==> config.mk <==
export PLATFORM = asap7
export DESIGN_NAME = stage_ex_md
export DESIGN_NICKNAME = d
export VERILOG_FILES = /design/src/rtl/stage_ex_md_pkg.sv /design/src/rtl/stage_ex_md_md_iter.sv /design/src/rtl/stage_ex_md.sv
export SDC_FILE = /design/constraint.sdc
export NUM_CORES = 1
export LEC_CHECK = 0
export BUFFER_PORTS_ARGS = -buffer_cell BUFx3_ASAP7_75t_R
export CAP_MARGIN = 20
export CORE_ASPECT_RATIO = 1.1
export CORE_MARGIN = 1.5
export CORE_UTILIZATION = 25
export CORNER = WC
export DETAILED_ROUTE_END_ITERATION = 6
export PLACE_DENSITY = 0.45
export SYNTH_ARGS = -nofsm -noshare
export SYNTH_HDL_FRONTEND = slang
export SYNTH_HIERARCHICAL = 1
export SYNTH_MINIMUM_KEEP_SIZE = 0
export SYNTH_SLANG_ARGS = --single-unit
export TNS_END_PERCENT = 50
==> constraint.sdc <==
# times in ps, capacitances in fF
create_clock -name clk -period 2320 [get_ports clk]
set_input_delay 232 -clock clk [delete_from_list [all_inputs] [get_ports clk]]
set_output_delay 232 -clock clk [all_outputs]
set_load 1 [all_outputs]
==> src/rtl/stage_ex_md_pkg.sv <==
// rtl/stage_ex_md_pkg.sv - shared encodings, FSM state type and default widths for the execute stage
package stage_ex_md_pkg;
   localparam int DATA_W_DEF = 32;
   localparam int PC_W_DEF   = 30;
   localparam int GPR_AW_DEF = 5;

   localparam logic [3:0] ALU_PASS = 4'd0;
   localparam logic [3:0] ALU_AND  = 4'd1;
   localparam logic [3:0] ALU_OR   = 4'd2;
   localparam logic [3:0] ALU_XOR  = 4'd3;
   localparam logic [3:0] ALU_ADDS = 4'd4;
   localparam logic [3:0] ALU_ADDU = 4'd5;
   localparam logic [3:0] ALU_SUBS = 4'd6;
   localparam logic [3:0] ALU_SUBU = 4'd7;
   localparam logic [3:0] ALU_SRL  = 4'd8;
   localparam logic [3:0] ALU_SLL  = 4'd9;

   localparam logic [1:0] MD_NONE = 2'd0;
   localparam logic [1:0] MD_MUL  = 2'd1;
   localparam logic [1:0] MD_DIVU = 2'd2;
   localparam logic [1:0] MD_REMU = 2'd3;

   localparam logic [2:0] EXP_NONE = 3'd0;
   localparam logic [2:0] EXP_INT  = 3'd1;
   localparam logic [2:0] EXP_OVF  = 3'd3;

   typedef enum logic [1:0] {MD_IDLE, MD_RUN, MD_DONE} md_state_e;
endpackage

==> src/rtl/stage_ex_md_md_iter.sv <==
// rtl/stage_ex_md_md_iter.sv - iterative MUL/DIVU/REMU unit, one bit per cycle over DATA_W cycles
module md_iter import stage_ex_md_pkg::*; #(
   parameter int DATA_W = DATA_W_DEF
) (
   input  logic              clk,
   input  logic              reset,
   input  logic              start,
   input  logic              flush,
   input  logic              hold,
   input  logic [1:0]        op,
   input  logic [DATA_W-1:0] opa,
   input  logic [DATA_W-1:0] opb,
   output logic              busy,
   output logic              done,
   output logic [DATA_W-1:0] result
);
   localparam int CW = $clog2(DATA_W);

   md_state_e         state_q, state_d;
   logic [CW-1:0]     cnt_q, cnt_d;
   logic [1:0]        op_q, op_d;
   logic [DATA_W-1:0] acc_q, acc_d;
   logic [DATA_W-1:0] x_q, x_d;
   logic [DATA_W-1:0] y_q, y_d;
   logic [DATA_W:0]   rem_sh, rem_diff;

   // acc holds product (MUL) or partial remainder; x holds multiplicand or dividend/quotient
   assign rem_sh   = {acc_q, x_q[DATA_W-1]};
   assign rem_diff = rem_sh - {1'b0, y_q};

   always_comb begin
      state_d = state_q;
      cnt_d   = cnt_q;
      op_d    = op_q;
      acc_d   = acc_q;
      x_d     = x_q;
      y_d     = y_q;
      if (flush) begin
         state_d = MD_IDLE;
      end else begin
         case (state_q)
            MD_IDLE: if (start) begin
               state_d = MD_RUN;
               cnt_d   = '0;
               op_d    = op;
               acc_d   = '0;
               x_d     = opa;
               y_d     = opb;
            end
            MD_RUN: begin
               cnt_d = cnt_q + 1'b1;
               if (cnt_q == CW'(DATA_W - 1)) state_d = MD_DONE;
               if (op_q == MD_MUL) begin
                  if (y_q[0]) acc_d = acc_q + x_q;
                  x_d = x_q << 1;
                  y_d = y_q >> 1;
               end else if (!rem_diff[DATA_W]) begin
                  acc_d = rem_diff[DATA_W-1:0];
                  x_d   = {x_q[DATA_W-2:0], 1'b1};
               end else begin
                  acc_d = rem_sh[DATA_W-1:0];
                  x_d   = {x_q[DATA_W-2:0], 1'b0};
               end
            end
            default: if (!hold) state_d = MD_IDLE;
         endcase
      end
   end

   always_ff @(posedge clk or negedge reset) begin
      if (!reset) begin
         state_q <= MD_IDLE;
         cnt_q   <= '0;
         op_q    <= MD_NONE;
         acc_q   <= '0;
         x_q     <= '0;
         y_q     <= '0;
      end else begin
         state_q <= state_d;
         cnt_q   <= cnt_d;
         op_q    <= op_d;
         acc_q   <= acc_d;
         x_q     <= x_d;
         y_q     <= y_d;
      end
   end

   assign busy   = reset & (((state_q == MD_IDLE) & start) | (state_q == MD_RUN));
   assign done   = (state_q == MD_DONE);
   assign result = (op_q == MD_DIVU) ? x_q : acc_q;
endmodule

==> src/rtl/stage_ex_md.sv <==
// rtl/stage_ex_md.sv - execute stage: single-cycle ALU, iterative MDU and EX/MEM pipeline register
module stage_ex_md import stage_ex_md_pkg::*; #(
   parameter int DATA_W = DATA_W_DEF,
   parameter int PC_W   = PC_W_DEF,
   parameter int GPR_AW = GPR_AW_DEF
) (
   input  logic              clk,
   input  logic              reset,
   input  logic              stall,
   input  logic              flush,
   input  logic              int_detect,
   input  logic [PC_W-1:0]   id_pc,
   input  logic              id_en,
   input  logic              id_br_flag,
   input  logic [3:0]        id_alu_op,
   input  logic [DATA_W-1:0] id_alu_in_0,
   input  logic [DATA_W-1:0] id_alu_in_1,
   input  logic [1:0]        id_md_op,
   input  logic [1:0]        id_mem_op,
   input  logic [DATA_W-1:0] id_mem_wr_data,
   input  logic [1:0]        id_ctrl_op,
   input  logic [GPR_AW-1:0] id_dst_addr,
   input  logic              id_gpr_we_,
   input  logic [2:0]        id_exp_code,
   output logic [PC_W-1:0]   ex_pc,
   output logic              ex_en,
   output logic              ex_br_flag,
   output logic [1:0]        ex_mem_op,
   output logic [DATA_W-1:0] ex_mem_wr_data,
   output logic [1:0]        ex_ctrl_op,
   output logic [GPR_AW-1:0] ex_dst_addr,
   output logic              ex_gpr_we_,
   output logic [2:0]        ex_exp_code,
   output logic [DATA_W-1:0] ex_out,
   output logic              ex_busy
);
   localparam int SHW = $clog2(DATA_W);
   localparam int MSB = DATA_W - 1;

   logic [DATA_W-1:0] alu_sum, alu_diff, alu_out, md_result;
   logic              alu_ovf, md_start, md_busy, md_done;

   logic [PC_W-1:0]   ex_pc_q, ex_pc_d;
   logic              ex_en_q, ex_en_d, ex_br_flag_q, ex_br_flag_d;
   logic [1:0]        ex_mem_op_q, ex_mem_op_d, ex_ctrl_op_q, ex_ctrl_op_d;
   logic [DATA_W-1:0] ex_mem_wr_data_q, ex_mem_wr_data_d, ex_out_q, ex_out_d;
   logic [GPR_AW-1:0] ex_dst_addr_q, ex_dst_addr_d;
   logic              ex_gpr_we_q, ex_gpr_we_d;
   logic [2:0]        ex_exp_code_q, ex_exp_code_d;

   assign alu_sum  = id_alu_in_0 + id_alu_in_1;
   assign alu_diff = id_alu_in_0 - id_alu_in_1;

   always_comb begin
      alu_out = '0;
      alu_ovf = 1'b0;
      case (id_alu_op)
         ALU_PASS: alu_out = id_alu_in_0;
         ALU_AND:  alu_out = id_alu_in_0 & id_alu_in_1;
         ALU_OR:   alu_out = id_alu_in_0 | id_alu_in_1;
         ALU_XOR:  alu_out = id_alu_in_0 ^ id_alu_in_1;
         ALU_ADDS: begin
            alu_out = alu_sum;
            alu_ovf = (id_alu_in_0[MSB] == id_alu_in_1[MSB]) && (alu_sum[MSB] != id_alu_in_0[MSB]);
         end
         ALU_ADDU: alu_out = alu_sum;
         ALU_SUBS: begin
            alu_out = alu_diff;
            alu_ovf = (id_alu_in_0[MSB] != id_alu_in_1[MSB]) && (alu_diff[MSB] != id_alu_in_0[MSB]);
         end
         ALU_SUBU: alu_out = alu_diff;
         ALU_SRL:  alu_out = id_alu_in_0 >> id_alu_in_1[SHW-1:0];
         ALU_SLL:  alu_out = id_alu_in_0 << id_alu_in_1[SHW-1:0];
         default:  alu_out = '0;
      endcase
   end

   assign md_start = id_en & (id_md_op != MD_NONE) & ~flush & ~int_detect;

   md_iter #(.DATA_W(DATA_W)) u_md_iter (
      .clk    (clk),
      .reset  (reset),
      .start  (md_start),
      .flush  (flush | int_detect),
      .hold   (stall),
      .op     (id_md_op),
      .opa    (id_alu_in_0),
      .opb    (id_alu_in_1),
      .busy   (md_busy),
      .done   (md_done),
      .result (md_result)
   );

   // Fields default to the bubble; each priority level below overrides only what it carries.
   always_comb begin
      ex_pc_d          = '0;
      ex_en_d          = 1'b0;
      ex_br_flag_d     = 1'b0;
      ex_mem_op_d      = '0;
      ex_mem_wr_data_d = '0;
      ex_ctrl_op_d     = '0;
      ex_dst_addr_d    = '0;
      ex_gpr_we_d      = 1'b1;
      ex_exp_code_d    = EXP_NONE;
      ex_out_d         = '0;
      if (stall) begin
         ex_pc_d          = ex_pc_q;
         ex_en_d          = ex_en_q;
         ex_br_flag_d     = ex_br_flag_q;
         ex_mem_op_d      = ex_mem_op_q;
         ex_mem_wr_data_d = ex_mem_wr_data_q;
         ex_ctrl_op_d     = ex_ctrl_op_q;
         ex_dst_addr_d    = ex_dst_addr_q;
         ex_gpr_we_d      = ex_gpr_we_q;
         ex_exp_code_d    = ex_exp_code_q;
         ex_out_d         = ex_out_q;
      end else if (flush) begin
         ex_en_d = 1'b0;
      end else if (int_detect) begin
         ex_pc_d       = id_pc;
         ex_en_d       = id_en;
         ex_br_flag_d  = id_br_flag;
         ex_exp_code_d = EXP_INT;
      end else if ((id_md_op != MD_NONE) && md_busy) begin
         ex_en_d = 1'b0;
      end else if ((id_md_op == MD_NONE) && alu_ovf) begin
         ex_pc_d       = id_pc;
         ex_en_d       = id_en;
         ex_br_flag_d  = id_br_flag;
         ex_exp_code_d = EXP_OVF;
      end else begin
         ex_pc_d          = id_pc;
         ex_en_d          = id_en;
         ex_br_flag_d     = id_br_flag;
         ex_mem_op_d      = id_mem_op;
         ex_mem_wr_data_d = id_mem_wr_data;
         ex_ctrl_op_d     = id_ctrl_op;
         ex_dst_addr_d    = id_dst_addr;
         ex_gpr_we_d      = id_gpr_we_;
         ex_exp_code_d    = id_exp_code;
         ex_out_d         = md_done ? md_result : alu_out;
      end
   end

   always_ff @(posedge clk or negedge reset) begin
      if (!reset) begin
         ex_pc_q          <= '0;
         ex_en_q          <= 1'b0;
         ex_br_flag_q     <= 1'b0;
         ex_mem_op_q      <= '0;
         ex_mem_wr_data_q <= '0;
         ex_ctrl_op_q     <= '0;
         ex_dst_addr_q    <= '0;
         ex_gpr_we_q      <= 1'b1;
         ex_exp_code_q    <= EXP_NONE;
         ex_out_q         <= '0;
      end else begin
         ex_pc_q          <= ex_pc_d;
         ex_en_q          <= ex_en_d;
         ex_br_flag_q     <= ex_br_flag_d;
         ex_mem_op_q      <= ex_mem_op_d;
         ex_mem_wr_data_q <= ex_mem_wr_data_d;
         ex_ctrl_op_q     <= ex_ctrl_op_d;
         ex_dst_addr_q    <= ex_dst_addr_d;
         ex_gpr_we_q      <= ex_gpr_we_d;
         ex_exp_code_q    <= ex_exp_code_d;
         ex_out_q         <= ex_out_d;
      end
   end

   assign ex_pc          = ex_pc_q;
   assign ex_en          = ex_en_q;
   assign ex_br_flag     = ex_br_flag_q;
   assign ex_mem_op      = ex_mem_op_q;
   assign ex_mem_wr_data = ex_mem_wr_data_q;
   assign ex_ctrl_op     = ex_ctrl_op_q;
   assign ex_dst_addr    = ex_dst_addr_q;
   assign ex_gpr_we_     = ex_gpr_we_q;
   assign ex_exp_code    = ex_exp_code_q;
   assign ex_out         = ex_out_q;
   assign ex_busy        = md_busy;
endmodule
==> impl_metrics.ini <==
[critical_path]
regToRegSetupSlack_ps = 1497
cp-start-kind = input pin
cp-end-kind = flip-flop
crit_type = input pin to flip-flop
worstPathRequired_ps = 2405
crit_path_max_fanout = 47
rr_worst_depth = 11
critical_path_arrival_ps = 1061

[placed_design]
hpwl_um = 10820
place_area_um2 = 395.3
io_buffers = 261
gp_congestion = 0.6388

[final_layout]
drive_gt1_share_pct = 41.79
stdcell_area_um2 = 402.3
final_util_pct = 27.11
finalNetCount = 3441
area_growth_pct = 7.417
diodes = 0
num-fill-cells = 7118
final_common_cell = BUFx3
final_cell_mix = BUFx3, AO21x1, INVx1, AND2x2

[floorplanning]
die_h_um = 43.59
fp.dieW_um = 39.90
ios = 262
rows = 149
die_area_um2 = 1739
core_um2 = 1484
start_util_pct = 25.24

[synthesis]
synthDistinctLibCells = 47
synth.avg_cell_area_um2 = 0.1212
syn_area_um2 = 374.5
synth-seq-area-share_pct = 21.66
synth_warnings = 33
synth_top_area_share_pct = 21.66
synthArstFlopShare_pct = 100.0
synth_seq_cells = 214
synth_ff_type = DFFASRHQNx1
synthCells = 3091
synth_top_area_cell = DFFASRHQNx1
synth_area_leaders = DFFASRHQNx1, XNOR2x2, AO21x1, BUFx2, OA211x2

[power_and_ir_drop]
p_int_w = 0.0002424
switching_share_pct = 40.52
p_seq_share_pct = 25.7
peakVddDrop_mv = 0.4492
p_switching_w = 0.0001681
power.leakage_nw = 4411
clock_power_share_pct = 19.2
combPwrFrac_pct = 55.2
powerDensity_nw_per_um2 = 1031
power.total_w = 0.0004149

[detailed_routing]
avgRoutedWirePerCell_um = 3.712
viasPerCell = 8.556
postRouteAntennaNets = 0
drt_pass1_iterations = 5
drtIter0Drc = 851
wl_um = 13620
drc = 0
dr_total_vias = 31380

[timing]
worst_pin_slew_ps = 284.0
max_freq_mhz = 1025
skew_ps = 11.06
rsz0062_at_grt = false
slew-limit-headroom_pct = 11.24
post-route-period-util_pct = 42.05
tns_ps = 0
drv_slew = 0
setup_viol = 0
whs_ps = 84.87
layout_min_cycle_time_ps = 975.5
final_hold_viol_count = 0

[global_route]
grt_usage_pct = 8.903
gr-total-overflow = 0
grt_max_degree = 98
grt_pass1_vias = 26740
grt_first_pass_wirelength_um = 18630

[clocking]
cts.sinks = 214
insertion_delay_ps = 125
cts_hold_buf = 0
clockRootBuffer = BUFx8
htreeDepth = 1
postCtsSetupRepairBufs = 0
cts_tree = built
clkTransAtPathRegs_ps = 25
cts_resized = 0
clock_path_buffers = 3
cts_buffers = 16

[min_path]
min_path_cells = 1
holdCritPathClass = flip-flop to flip-flop

[run_status]
status = finished, final reports clean

[run]
cap_violations = 0
[cell type report]
| type | instances | area, um2 | area share (%) |
|---|---|---|---|
| clock buffers | 23 | 5.919 | 1.471 |
| inverters | 256 | 11.33 | 2.816 |
| repair buffers | 298 | 26.05 | 6.477 |
| multi-input cells | 2285 | 256.6 | 63.79 |
| tie cells | 214 | 9.360 | 2.327 |
| clock inverters | 5 | 1.021 | 0.2537 |
| well taps | 373 | 10.88 | 2.704 |
| flip-flops and latches | 214 | 81.12 | 20.17 |
[routing by layer]
layer  wire length, um  global-route usage, %  vias to the layer above
M1                   -                      -                    11040
M2                5292                  20.04                    18320
M3                6743                  18.81                     1657
M4                 760                  1.103                      370
M5                 819                  3.131                        0
M6                   0                      0                        0
M7                   0                      0                        -
[worst paths after layout]
| kind | startpoint | endpoint |
|---|---|---|
| setup / recovery | id_alu_in_1[0] | ex_out[26] |
| hold / removal | ex_out[9] | ex_out[9] |
| setup reg to reg | u_md_iter/acc_q[3] | u_md_iter/acc_q[7] |
| hold reg to reg | ex_out[9] | ex_out[9] |
| max in group asynchronous | reset | ex_mem_op[1] |
| min in group asynchronous | reset | u_md_iter/x_q[26] |
[cells in the mapped netlist, drive strengths merged, types with 23 or more instances]
cell,n
MAJ,90
XOR2,95
OA21,145
AO32,106
AOI21,107
AOI211,23
AND2,225
OR3,65
AND3,81
BUF,334
AO221,56
OAI21,48
XNOR2,156
NOR2,90
INV,256
OR2,100
NAND2,213
DFFASRHQN,214
AO21,262
OA211,178
AO22,76
[metrics by stage]
step / cells / worst slack, ps
6_report: 3668 / 1344
2_1_floorplan: 3303 / 1360
4_1_cts: 3668 / 1368
5_1_grt: 3668 / 1330
3_3_place_gp: 3640 / 1235
3_5_place_dp: 3640 / 1233
[power groups by stage]
stage	combinational [W]	clock [W]	sequential [W]
2_1_floorplan	0.000206	0	0.0000930
3_3_place_gp	0.000229	0	0.000108
3_5_place_dp	0.000228	0	0.000108
4_1_cts	0.000229	0.0000810	0.000106
5_1_grt	0.000239	0.0000837	0.000108
6_report	0.000229	0.0000796	0.000106
[critical path, stage by stage]
cell	delay (ps)
BUFx3	72
BUFx3	119
INVx2	109
BUFx2	111
OA211x2	96
AO21x1	42
AND2x2	34
AO21x1	43
NAND2x1	21
OA21x2	41
AO221x1	50
AO221x1	38
AO32x1	37
[registers in the layout, indices dropped and copies added, names as in the netlist, 3 cells and up]
name / flops
ex_mem_wr_data: 32
ex_out: 32
u_md_iter/acc_q: 32
u_md_iter/x_q: 32
u_md_iter/y_q: 32
ex_pc: 30
ex_dst_addr: 5
u_md_iter/cnt_q: 5
ex_exp_code: 3
[logic make-up after synthesis]
family,share of synthesized area (%)
AO/OA/AOI/OAI,33.93
AND/OR/NAND/NOR,20.42
buffers and inverters,9.803
XOR/XNOR,10.80
flip-flops,21.66
adder cells (fa/ha/maj),3.371
other,0.02336
(Power assumes the default switching activity.)
